**src/rtl/keccak_globals_pkg.sv**
```systemverilog
// rtl/keccak_globals_pkg.sv - shared constants and FSM state type for the Keccak round controller
package keccak_globals;

  localparam int KECCAK_NUM_ROUNDS = 24;
  localparam int KECCAK_RND_W      = 5;

  typedef enum logic [1:0] {
    IDLE = 2'd0,
    RUN  = 2'd1,
    DONE = 2'd2
  } keccak_ctrl_state_t;

endpackage

```
**src/rtl/keccak_round_counter.sv**
```systemverilog
// rtl/keccak_round_counter.sv - round index counter with clear, step and final-round flag
module keccak_round_counter
  import keccak_globals::*;
#(
  parameter int NUM_ROUNDS       = KECCAK_NUM_ROUNDS,
  parameter int ROUNDS_PER_CYCLE = 1,
  parameter int RND_W            = KECCAK_RND_W
) (
  input  logic             clk,
  input  logic             rst,
  input  logic             i_clear,
  input  logic             i_step_en,
  input  logic [RND_W-1:0] i_step,
  output logic [RND_W-1:0] o_count,
  output logic             o_last
);

  localparam logic [RND_W-1:0] LAST_IDX = RND_W'(NUM_ROUNDS - ROUNDS_PER_CYCLE);

  logic [RND_W-1:0] r_count;

  // Clear wins over stepping so a fresh permutation always starts at round 0.
  always_ff @(posedge clk or posedge rst) begin
    if (rst) begin
      r_count <= '0;
    end else if (i_clear) begin
      r_count <= '0;
    end else if (i_step_en) begin
      r_count <= r_count + i_step;
    end
  end

  assign o_count = r_count;
  assign o_last  = (r_count == LAST_IDX);

endmodule

```
**src/rtl/keccak_round_controller.sv**
```systemverilog
// rtl/keccak_round_controller.sv - IDLE/RUN/DONE sequencer for one Keccak-f[1600] permutation (optional abort: KECCAK_CTRL_ABORT_EN)
module keccak_round_controller
  import keccak_globals::*;
#(
  parameter int NUM_ROUNDS       = KECCAK_NUM_ROUNDS,
  parameter int ROUNDS_PER_CYCLE = 1,
  parameter int RND_W            = KECCAK_RND_W
) (
  input  logic             clk,
  input  logic             rst,
  input  logic             start_i,
  output logic             ready_o,
  output logic             state_load_o,
  output logic             state_en_o,
  output logic [RND_W-1:0] round_number_o,
  output logic             round_last_o,
  output logic             busy_o,
  output logic             done_o,
  input  logic             done_ready_i
`ifdef KECCAK_CTRL_ABORT_EN
  ,
  input  logic             abort_i
`endif
);

  generate
    if ((ROUNDS_PER_CYCLE < 1) || (NUM_ROUNDS % ROUNDS_PER_CYCLE != 0)) begin : g_bad_rpc
      $error("ROUNDS_PER_CYCLE must divide NUM_ROUNDS");
    end
    if (NUM_ROUNDS > (1 << RND_W)) begin : g_bad_rnd_w
      $error("NUM_ROUNDS does not fit in RND_W bits");
    end
  endgenerate

  keccak_ctrl_state_t r_state;
  keccak_ctrl_state_t w_state_nxt;

  logic             w_abort;
  logic             w_in_run;
  logic             w_in_done;
  logic             w_accept;
  logic             w_cnt_clear;
  logic             w_cnt_last;
  logic [RND_W-1:0] w_cnt;

`ifdef KECCAK_CTRL_ABORT_EN
  assign w_abort = abort_i;
`else
  assign w_abort = 1'b0;
`endif

  assign w_in_run  = (r_state == RUN);
  assign w_in_done = (r_state == DONE);

  // A DONE cycle whose result is being consumed may accept the next request directly.
  assign ready_o   = (r_state == IDLE) | (w_in_done & done_ready_i);
  assign w_accept  = start_i & ready_o & ~w_abort;

  // Counter returns to 0 on load, on abort, and after the final round so IDLE/DONE see 0.
  assign w_cnt_clear = w_accept | w_abort | (w_in_run & w_cnt_last);

  keccak_round_counter #(
    .NUM_ROUNDS       (NUM_ROUNDS),
    .ROUNDS_PER_CYCLE (ROUNDS_PER_CYCLE),
    .RND_W            (RND_W)
  ) u_round_counter (
    .clk       (clk),
    .rst       (rst),
    .i_clear   (w_cnt_clear),
    .i_step_en (w_in_run),
    .i_step    (RND_W'(ROUNDS_PER_CYCLE)),
    .o_count   (w_cnt),
    .o_last    (w_cnt_last)
  );

  // Next-state decode; abort overrides every other transition.
  always_comb begin
    w_state_nxt = r_state;
    if (w_abort) begin
      w_state_nxt = IDLE;
    end else begin
      case (r_state)
        IDLE:    if (w_accept) w_state_nxt = RUN;
        RUN:     if (w_cnt_last) w_state_nxt = DONE;
        DONE: begin
          if (w_accept)          w_state_nxt = RUN;
          else if (done_ready_i) w_state_nxt = IDLE;
        end
        default: w_state_nxt = IDLE;
      endcase
    end
  end

  // State register; reset discards any in-flight permutation.
  always_ff @(posedge clk or posedge rst) begin
    if (rst) begin
      r_state <= IDLE;
    end else begin
      r_state <= w_state_nxt;
    end
  end

  assign state_load_o   = w_accept;
  assign state_en_o     = w_in_run & ~w_abort;
  assign round_number_o = w_in_run ? w_cnt : '0;
  assign round_last_o   = w_in_run & w_cnt_last;
  assign busy_o         = w_in_run;
  assign done_o         = w_in_done;

endmodule

```
**config.mk**
```make
export PLATFORM = asap7
export DESIGN_NAME = keccak_round_controller
export DESIGN_NICKNAME = d
export VERILOG_FILES = /design/src/rtl/keccak_globals_pkg.sv /design/src/rtl/keccak_round_counter.sv /design/src/rtl/keccak_round_controller.sv
export SDC_FILE = /design/constraint.sdc
export NUM_CORES = 1
export LEC_CHECK = 0
export BUFFER_PORTS_ARGS = -buffer_cell BUFx3_ASAP7_75t_R
export CAP_MARGIN = 20
export CORE_MARGIN = 2.5
export CORE_UTILIZATION = 40
export CORNER = TC
export DETAILED_ROUTE_END_ITERATION = 8
export GPL_ROUTABILITY_DRIVEN = 0
export PLACE_DENSITY_LB_ADDON = 0.3
export REMOVE_ABC_BUFFERS = 1
export SETUP_SLACK_MARGIN = 30.0
export SLEW_MARGIN = 40
export SYNTH_ARGS = -nofsm -noshare
export SYNTH_HDL_FRONTEND = slang
export SYNTH_SLANG_ARGS = --single-unit
```
**constraint.sdc**
```tcl
# times in ps, capacitances in fF
create_clock -name clk -period 425 [get_ports clk]
set_input_delay 21.25 -clock clk [delete_from_list [all_inputs] [get_ports clk]]
set_output_delay 21.25 -clock clk [all_outputs]
set_load 1 [all_outputs]
```
# Word-level counts from Yosys, hierarchy flattened
# Index checks and enable logic that the tools add are counted.
# op_classes
n_eq_ne	6
reduce_logical	3
addsub	1
mux	8
bitwise_logic	5
# op_table
cell	n
two-way mux 5 bit	3
two-way mux 2 bit	4
case mux 2 bit (3 select lines)	1
adder 5 x 1 -> 5 bit, second input constant	1
equality test 5 bit, second input constant	1
AND 1 bit	3
inequality test 3 x 2 -> 1 bit, second input constant	1
AND reduction 3 bit	1
equality test 2 x 1 -> 1 bit, second input constant	1
equality test 2 bit, second input constant	1
zero test 2 bit	1
inequality test 2 x 1 -> 1 bit, second input constant	1
inequality test 2 bit, second input constant	1
bitwise OR 1 bit	2
nonzero test 2 bit	1
# word_totals
out_inout_bits	11
reg_bits	7

# Longest topological paths before layout
# Gate-level depths: netlist (run 1).
# depth
depth_word	6
mapped_depth	5

# Hierarchy
# From an unflattened synthesis (run 1), not the netlist that was laid out.
# hier_totals
hier_cells	80
area_unflattened_um2	9.258
# modules_own_cells
module	instances	area_each_um2	cells_per_inst	seq_area_each_um2
keccak_round_counter	1	6.430	54	1.895
keccak_round_controller	1	2.829	26	0.758

# Worst setup path before layout (run 1)
# Ideal clock, no wire load.
# synth_path
path_kind	register -> register
startpoint	register u_round_counter.r_count[1] (netlist: u_round_counter.o_count[1])
endpoint	register u_round_counter.r_count[1] (netlist: u_round_counter.o_count[1])
setup_slack_ps	211.6
path_buffers	0
required_time_ps	416.5
arrival_ps	204.9
setup_time_ps	8.5
period_less_slack_ps	213.4
path_stages_with_launch	5
path_cell_list	DFFASRHQNx1 NOR3x2 AND5x2 NOR2x2 OA211x2
# synth_between
elab_chain_len	4
# synth_rtl
item	line_no	rtl
from (decl)	keccak_round_counter.sv:20	logic [RND_W-1:0] r_count;
from (signal assigned)	keccak_round_counter.sv:29	r_count <= r_count + i_step;
equality test 5 bit *	keccak_round_counter.sv:34	assign o_last = (r_count == LAST_IDX);
AND 1 bit *	n/a	
via round_last_o	keccak_round_controller.sv:16	output logic round_last_o,
bitwise OR 1 bit *	keccak_round_controller.sv:60	assign w_cnt_clear = w_accept | w_abort | (w_in_run & w_cnt_last);
two-way mux 5 bit or nonzero test 2 bit (tied branches)	n/a	
# The timed path passes the listed nets; every way through them passes the cells marked *. The select of a mux whose other input is x is not followed.
# A chain may end at the register's enable or synchronous reset.

# Worst setup path in the final report (run 1)
# layout_path
startpoint	register u_round_counter.r_count[0] (netlist: u_round_counter.o_count[0])
endpoint	output port round_last_o
# layout_between
elab_chain_len	2
# layout_rtl
item	line_no	rtl
equality test 5 bit	keccak_round_counter.sv:34	
AND 1 bit	keccak_round_controller.sv:106	assign round_last_o = w_in_run & w_cnt_last;
to (decl)	keccak_round_controller.sv:16	
# No other way between the ends.

==> reports/qor.yml, run 1 <==
outcome:
  outcome: "finished clean"
power:
  cellLeakagePower_nw: 6.59
  vdd_drop_max_mv: 4.50
  power_density_nw_per_um2: 17900
setup_path:
  start_kind: "flop"
  r2r_slack_ps: 198
  cp_data_arrival_time_ps: 225
  crit_type: "reg -> out"
  crit_required_ps: 404
  cp-end-kind: "output port"
  worst-path-max-fanout: 6
synthesis:
  synth_fa_ha_area_share_pct: 0
  synth_comb_area_leader: "simple AND/OR/NAND/NOR gates"
  synth-xor-area-share_pct: 2.31
  ys_seq_area_share_pct: 38.2
  syn_inst: 49
  synth_compound_area_share_pct: 20.8
  synth_seq_cells: 7
  mappedNetlistArea_um2: 6.96
  yosysWarnings: 1
  syn_area_per_cell_um2: 0.142
  yosys.area_share.simple_pct: 28.3
  synthDistinctLibCells: 22
clock_tree:
  cts_tree: "built"
  cts.htree.levels: 1
  cts.sinks: 7
  clk_latency_ps: 37
  clock_path_buffers: 2
  cts_root_buffer: "BUFx2"
  cts_buffers: 3
  path_clk_slew_ps: 16
  cts_setup_buffers: 0
sta:
  setup_tns_ps: 0
  fin_skew_ps: 2.39
  rsz0062_at_grt: "false"
  max_slew_margin_pct: 74.9
  max_freq_ghz: 4.06
  final-setup-viol-count: 0
  slew_violations: 0
  worstMarginPinSlew_ps: 80.5
  finalCritPeriodShare_pct: 58.0
  hold_viol: 0
  worst_slack_ps: 179
  period_needed_ps: 246
global_route:
  grt_pass1_vias: 462
  grt_pass1_wl_um: 216
  grtUsageTotal_pct: 2.08
  grt_max_degree: 10
  grt-ovfl-total: 0
die:
  die_w_um: 9.17
  row_count: 14
  dieArea_um2: 84.1
  core_um2: 15.5
  die_h_um: 9.17
  pin_count: 15
  initial_utilization_pct: 44.8
place:
  portBuffers: 14
  pre_cts_ws_ps: 201
  dp_hpwl_um: 117
layout:
  final_common_cell: "BUFx3"
  layout_common_cells: "BUFx3, DFFASRHQNx1, TIEHIx1"
  antenna_cells: 0
  nNetsFinal: 75
  fill_cells: 76
  area_growth_pct: 32.7
  layout-drive-gt1-share_pct: 42.9
drt:
  drt_iter0_drc: 3
  route.vias.total: 477
  wl_um: 135
  vias_per_cell: 4.87
  ant_nets: 0
  drc_errors: 0
  first_pass_iters: 3
  route.detailed.wl_per_inst_um: 1.38
flow_run:
  maxCapViolCount: 0
min_path:
  min_path_type: "in -> async"
-- synthesized netlist by cell type --
cell type / instances / area, um^2
BUFx6f: 1 / 0.146
AOI21x1: 1 / 0.117
NOR3x2: 1 / 0.292
OR4x1: 1 / 0.102
NOR2x2: 1 / 0.146
OR2x2: 1 / 0.0875
AO21x1: 2 / 0.175
NAND2x1: 2 / 0.175
OR3x1: 1 / 0.0875
XNOR2x2: 1 / 0.160
OA21x2: 1 / 0.102
OA211x2: 4 / 0.467
OAI21x1: 5 / 0.583
INVx1: 5 / 0.219
NOR2x1: 5 / 0.437
DFFASRHQNx1: 7 / 2.65
BUFx2: 1 / 0.0729
AND5x2: 1 / 0.292
TIEHIx1: 1 / 0.0437
INVx3: 1 / 0.0729
BUFx3: 2 / 0.175
AND3x1: 4 / 0.350
-- final timing paths --
kind,from,to,cells after the start
min in group clk,done_ready_i,r_state[1],3
worst min register to register,u_round_counter.o_count[4],u_round_counter.o_count[4],2
worst max register to register,u_round_counter.o_count[0],u_round_counter.o_count[3],4
worst min-delay path,rst,r_state[1],3
worst max-delay path,u_round_counter.o_count[0],round_last_o,3
max in group asynchronous,rst,u_round_counter.o_count[3],3
-- critical path, stage by stage (launching register included) --
cell and delay (ps):
DFFASRHQNx1 90, NOR3x2 26, AND5x2 49, BUFx3 22
-- state kept, by name, summed over array words and instances (netlist names) --
name,count
r_state,2
u_round_counter.o_count,5
-- routing by layer --
layer	up-vias	wire length [um]	global-route usage, %
M7	-	0	0
M6	0	0	0
M5	0	9	1.43
M4	9	19	1.89
M3	25	57	3.30
M2	246	48	3.77
M1	197	-	-
-- power breakdown --
part	internal (mW)	leakage [nW]	switching [mW]
Clock	0.00946	0.273	0.00710
Combinational	0.0536	5.08	0.0423
Sequential	0.0338	1.24	0.0185
Total	0.0968	6.59	0.0679
-- area by class of cell --
type	instances	area (um^2)	area share (%)
Inverter	6	0.292	3.16
Tie cell	7	0.306	3.32
Sequential cell	7	2.65	28.8
Timing Repair Buffer	15	1.30	14.1
Multi-Input combinational cell	31	3.57	38.7
Tap cell	28	0.816	8.85
Clock buffer	4	0.292	3.16
-- repair_timing --
item                                   CTS  global route
hold buffers                             1             0
gates resized for setup                  0             0
endpoints found under the hold margin    7             0
-- metrics by stage --
| stage | cells | utilization, % | hold WS (ps) | total power, mW | cell area [um^2] |
|---|---|---|---|---|---|
| 2_1_floorplan | 51 | - | 14.8 | 0.117 | 6.82 |
| 3_3_place_gp | 93 | 57.1 | 34.8 | 0.150 | 8.86 |
| 3_5_place_dp | 93 | 57.1 | 34.7 | 0.150 | 8.86 |
| 4_1_cts | 98 | 59.5 | 9.33 | 0.167 | 9.23 |
| 5_1_grt | 98 | 59.5 | 8.92 | 0.173 | 9.23 |
| 6_report | 98 | 59.5 | 9.58 | 0.165 | 9.23 |
-- kinds of logic (layout without fill, tap and decap cells) --
| logic type | count (synthesis) | count (layout) |
|---|---|---|
| xor+xnor | 1 | 1 |
| compound gates | 13 | 13 |
| buf+inv | 10 | 25 |
| other cells | 1 | 7 |
| simple gates | 17 | 17 |
| flops | 7 | 7 |
Note: power is estimated with default switching activity, not from simulation.
==> run 2: changes to the inputs <==
ABC_AREA = 1   (was unset)
clock period = 200 ps   (was 425 ps; I/O delays follow)
==> reports/qor.yml, run 2 <==
outcome:
  outcome: "complete, but fails checks"
  failed_checks: "setup timing"
synthesis:
  ys_seq_area_share_pct: 34.4
  ys.flop_type: "DFFASRHQNx1"
  synth_most_common_cell: "INVx1"
  syn_inst: 62
  yosysWarnings: 1
  mappedNetlistArea_um2: 7.71
  yosysTopAreaCellShare_pct: 34.4
  synthTopCellsByArea: "DFFASRHQNx1, AOI21x1, NOR2x1"
  synthArstFlopShare_pct: 100
  synth_seq_cells: 7
  yosysTopAreaCell: "DFFASRHQNx1"
  synth_commonest_cells: "INVx1, AOI21x1, NOR2x1, DFFASRHQNx1, NAND2x1"
  synthDistinctLibCells: 15
  syn_area_per_cell_um2: 0.124
layout:
  multi_input_area_um2: 4.61
  antenna_cells: 0
  final-seq-area_um2: 2.65
  layout_common_cells: "BUFx3, BUFx6f, INVx1, AOI21x1, NOR2x2"
  largest_reg_flops: 5
  nNetsFinal: 121
  layout-drive-gt1-share_pct: 56.0
  fill_cells: 85
  area_growth_pct: 83.4
  fin_util_pct: 80.8
  final_common_cell: "BUFx3"
setup_path:
  crit_required_ps: 190
  ff2ff_path_depth: 7
  r2r-start: "r_state[0]"
  worst-path-max-fanout: 3
  cp_data_arrival_time_ps: 215
  cp_common_cell: "BUFx6f"
  r2r_slack_ps: -20
  cpPeakStageDelay_ps: 69
  crit_type: "reg -> out"
  critPathSlowestCell: "DFFASRHQNx1"
  start_kind: "flop"
  cp_cell_sequence: "INVx4, NAND2x2, NOR2x2, BUFx6f, AND2x4, BUFx6f"
  cp-end-kind: "output port"
  rr_endpoint: "u_round_counter.o_count[2]"
global_route:
  grt_max_degree: 8
  grt-ovfl-total: 0
  grt_pass1_vias: 722
  grt_pass1_wl_um: 324
  grtUsageTotal_pct: 3.04
sta:
  rsz0062_at_grt: "true"
  period_needed_ps: 225
  slew_violations: 0
  worst_slack_ps: -25.4
  worstMarginPinSlew_ps: 64.2
  final-setup-viol-count: 18
  hold_viol: 0
  max_freq_ghz: 4.44
  fin_skew_ps: 2.26
  max_slew_margin_pct: 79.9
  finalCritPeriodShare_pct: 113
  hold_ws_ps: 5.97
die:
  pin_count: 15
  core_um2: 17.5
  row_count: 15
  dieArea_um2: 88.2
  initial_utilization_pct: 44.1
  die_h_um: 9.39
  die_w_um: 9.39
power:
  power_density_nw_per_um2: 32600
  clockPowerShare_pct: 7.7
  sw_frac_of_total_pct: 41.6
  internal_power_mw: 0.269
  pwr-share-comb_pct: 75.0
  vdd_drop_max_mv: 9.65
  cellLeakagePower_nw: 14.1
  power.switching_mw: 0.192
  seqPwrFrac_pct: 17.3
drt:
  drc_errors: 0
  route.vias.total: 716
  route.detailed.wl_per_inst_um: 1.47
  drt_iter0_drc: 17
  vias_per_cell: 4.90
  wl_m2_um: 68
  ant_nets: 0
  first_pass_iters: 4
  wl_um: 214
  wl_m3_um: 117
  wl_m4_um: 14
min_path:
  whs_path_depth: 3
  worstHoldStart: "done_ready_i"
  min_path_type: "in -> reg"
  hold_end: "r_state[1]"
clock_tree:
  cts.htree.levels: 1
  path_clk_slew_ps: 15
  cts_tree: "built"
  cts_root_buffer: "BUFx2"
  cts_buffers: 3
  clock_path_buffers: 2
  clk_latency_ps: 37
  cts.sinks: 7
place:
  portBuffers: 14
  dp_hpwl_um: 151
flow_run:
  maxCapViolCount: 0
==> run 2: worst max path at each step <==
| stage | cells after the start | end | slack [ps] | start |
|---|---|---|---|---|
| after detailed placement | 5 | u_round_counter.o_count[0] | -11 | r_state[1] |
| after floorplan | 5 | u_round_counter.o_count[3] | -28 | r_state[1] |
| final | 6 | round_last_o | -25 | r_state[0] |
| after CTS | 5 | state_load_o | -20 | r_state[1] |
| after global placement | 5 | u_round_counter.o_count[4] | -7 | r_state[0] |
| after global routing | 6 | round_last_o | -31 | r_state[0] |
==> run 2: kinds of logic after synthesis <==
family | share of synthesized area [%]
simple gates | 35.9
buf+inv | 9.07
flops | 34.4
other cells | 0.567
compound gates | 20.0
==> run 2: repair_timing <==
item | 4_1_cts | 5_1_grt
setup endpoints to repair | 18 | 18
endpoints found under the hold margin | 8 | 0
gates resized for setup | 11 | 13
pin swaps | 1 | 4
setup buffers | 9 | 4
hold buffers | 3 | 0
==> run 2: worst max-delay path, delay by kind of cell, from the launching register on <==
family | cells | cell delay (ps)
buffers and inverters | 3 | 51
flip-flops | 1 | 69
AND/OR/NAND/NOR | 3 | 56
==> run 2: stage by stage <==
| step | area, um^2 | setup TNS, ps | worst slack (ps) | power, mW | instances |
|---|---|---|---|---|---|
| 2_1_floorplan | 7.90 | -98.1 | -28.2 | 0.234 | 67 |
| 3_3_place_gp | 11.3 | -25.9 | -7.24 | 0.341 | 126 |
| 3_5_place_dp | 11.3 | -42.6 | -10.6 | 0.344 | 126 |
| 4_1_cts | 13.2 | -199 | -19.6 | 0.426 | 142 |
| 5_1_grt | 14.1 | -375 | -31.4 | 0.479 | 146 |
| 6_report | 14.1 | -265 | -25.4 | 0.461 | 146 |
==> run 2: area by class of cell <==
cell class | instances | share of cell area [%]
Clock buffer | 4 | 2.06
Inverter | 13 | 4.95
Multi-Input combinational cell | 40 | 32.6
Sequential cell | 7 | 18.8
Tap cell | 30 | 6.19
Tie cell | 7 | 2.16
Timing Repair Buffer | 45 | 33.3
==> run 2: layer usage <==
metal	vias to the layer above	global-route usage (%)	part of all wire, %
M6	0	0	0
M7	-	0	0
M1	287	-	-
M2	383	5.17	32
M4	16	1.38	6.5
M5	0	1.81	6.1
M3	30	6.41	55
==> run 2: power groups by stage <==
stage	Clock (mW)	Combinational [mW]	Sequential [mW]
2_1_floorplan	0	0.149	0.0847
3_3_place_gp	0	0.260	0.0808
3_5_place_dp	0	0.263	0.0810
4_1_cts	0.0357	0.311	0.0794
5_1_grt	0.0382	0.361	0.0805
6_report	0.0355	0.345	0.0796
==> run 3: changes to the inputs <==
BUFFER_PORTS_ARGS = unset   (was -buffer_cell BUFx3_ASAP7_75t_R)
DONT_BUFFER_PORTS = 1   (was unset)
REMOVE_ABC_BUFFERS = unset   (was 1)
==> reports/qor.yml, run 3 (synthesis results as in run 2) <==
flow_run:
  maxCapViolCount: 0
die:
  row_count: 15
  initial_utilization_pct: 44.1
  die_h_um: 9.39
  dieArea_um2: 88.2
  die_w_um: 9.39
  pin_count: 15
  core_um2: 17.5
global_route:
  grt_max_degree: 8
  grtUsageTotal_pct: 2.85
  grt-ovfl-total: 0
  grt_pass1_wl_um: 320
  grt_pass1_vias: 719
place:
  pre_cts_ws_ps: -14.0
  place_inst: 119
  dp_hpwl_um: 146
  place_area_um2: 10.9
  portBuffers: 0
sta:
  max_freq_ghz: 4.53
  rsz0062_at_grt: "true"
  period_needed_ps: 221
  worstMarginPinSlew_ps: 64.1
  setup_tns_ps: -175
  slew_violations: 0
  fin_skew_ps: 1.98
  worst_slack_ps: -20.7
  hold_viol: 0
  max_slew_margin_pct: 80.0
  finalCritPeriodShare_pct: 110
  final-setup-viol-count: 13
  hold_ws_ps: 2.71
layout:
  final-seq-area_um2: 2.65
  nNetsFinal: 113
  area_growth_pct: 76.2
  layout_common_cells: "BUFx3, BUFx6f, NOR2x2, INVx1, BUFx2"
  multi_input_area_um2: 4.84
  final_common_cell: "BUFx3"
  instances_no_fill: 138
  antenna_cells: 0
  final_area_um2: 13.6
  largest_reg_flops: 5
  layout-drive-gt1-share_pct: 56.5
  fill_cells: 77
power:
  cellLeakagePower_nw: 13.1
  vdd_drop_max_mv: 9.45
  power_density_nw_per_um2: 32700
  internal_power_mw: 0.256
  sw_frac_of_total_pct: 42.4
  clockPowerShare_pct: 7.9
  power.switching_mw: 0.189
  seqPwrFrac_pct: 18.6
  pwr-share-comb_pct: 73.5
clock_tree:
  cts_root_buffer: "BUFx2"
  cts_tree: "built"
  cts.htree.levels: 1
  cts_buffers: 3
  path_clk_slew_ps: 15
  clk_latency_ps: 37
  cts.sinks: 7
  clock_path_buffers: 2
drt:
  drc_errors: 0
  route.detailed.wl_per_inst_um: 1.35
  ant_nets: 0
  drt_iter0_drc: 11
  wl_um: 186
  vias_per_cell: 4.54
  route.vias.total: 626
  first_pass_iters: 2
setup_path:
  cpPeakStageDelay_ps: 68
  start_kind: "flop"
  ff2ff_path_depth: 6
  cp_cell_sequence: "BUFx3, OAI21x1, OAI21x1, BUFx3, AOI21x1, NOR2x2"
  worst-path-max-fanout: 6
  rr_endpoint: "u_round_counter.o_count[2]"
  crit_required_ps: 219
  crit_type: "reg -> reg"
  cp_top_family: "flip-flops"
  cp-end-kind: "flop"
  critPathSlowestCell: "DFFASRHQNx1"
  crit_buf_inv: 2
  r2r-start: "r_state[1]"
  r2r_slack_ps: -21
  cp_data_arrival_time_ps: 240
min_path:
  min_path_type: "in -> reg"
  worstHoldStart: "start_i"
  hold_end: "u_round_counter.o_count[0]"
  whs_path_depth: 3
outcome:
  failed_checks: "setup timing"
  outcome: "complete, but fails checks"
==> run 3: changes by cell type in the layout (fill, tap and decap cells not counted) <==
cell | before | now
BUFx3 | 28 | 19
NAND2x1 | 7 | 6
INVx6 | 1 | 0
INVx3 | 0 | 1
NOR2x2 | 8 | 10
INVx1 | 10 | 9
NOR2x1 | 4 | 2
BUFx2 | 7 | 9
AND2x2 | 2 | 1
AND2x4 | 1 | 2
BUFx6f | 14 | 13
INVx4 | 1 | 2
NAND2x2 | 2 | 3
==> run 3: how the worst max path moves through the flow <==
stage                from                         end  cells past startpoint
2_1_floorplan  r_state[1]  u_round_counter.o_count[3]                      5
3_3_place_gp   r_state[1]  u_round_counter.o_count[3]                      5
3_5_place_dp   r_state[1]  u_round_counter.o_count[2]                      5
4_1_cts        r_state[1]  u_round_counter.o_count[2]                      6
5_1_grt        r_state[0]                round_last_o                      6
6_report       r_state[1]  u_round_counter.o_count[2]                      6
==> run 3: stage by stage <==
step	util [%]	power, mW
after floorplan	-	0.245
after global placement	62.5	0.329
after detailed placement	62.5	0.332
after CTS	76.4	0.441
after global routing	77.7	0.463
final	77.7	0.444
==> run 3: metal layers <==
| layer | wire length [um] | GRT usage, % | share of wire, % | vias up |
|---|---|---|---|---|
| M1 | - | - | - | 271 |
| M2 | 58 | 4.93 | 31 | 316 |
| M3 | 101 | 6.34 | 54 | 27 |
| M4 | 17 | 1.20 | 9.1 | 12 |
| M5 | 9 | 1.25 | 4.8 | 0 |
| M6 | 0 | 0 | 0 | 0 |
| M7 | 0 | 0 | 0 | - |
==> run 3: power groups by stage <==
| stage | Combinational (mW) | Clock [mW] | Sequential, mW |
|---|---|---|---|
| 2_1_floorplan | 0.158 | 0 | 0.0871 |
| 3_3_place_gp | 0.246 | 0 | 0.0831 |
| 3_5_place_dp | 0.248 | 0 | 0.0836 |
| 4_1_cts | 0.322 | 0.0358 | 0.0825 |
| 5_1_grt | 0.342 | 0.0373 | 0.0837 |
| 6_report | 0.326 | 0.0351 | 0.0826 |
==> run 3: worst register-to-register path: stages, from the launching register on <==
cell and delay, ps:
DFFASRHQNx1 68, BUFx3 27, OAI21x1 14, OAI21x1 37, BUFx3 32, AOI21x1 13
NOR2x2 12
==> run 3: final cells by class <==
| type | count | share of cell area, % |
|---|---|---|
| sequential | 7 | 19.5 |
| multi-input combinational | 40 | 35.6 |
| tap | 30 | 6.44 |
| timing repair buffer | 37 | 28.9 |
| inverter | 13 | 5.15 |
| tie | 7 | 2.25 |
| clock buffer | 4 | 2.15 |
==> run 3: repair_timing <==
action | 4_1_cts | 5_1_grt
pin swaps | 5 | 7
setup buffers | 9 | 1
hold buffers | 5 | 0
setup endpoints to repair | 18 | 18
hold endpoints to repair | 10 | 0
gates resized for setup | 23 | 5
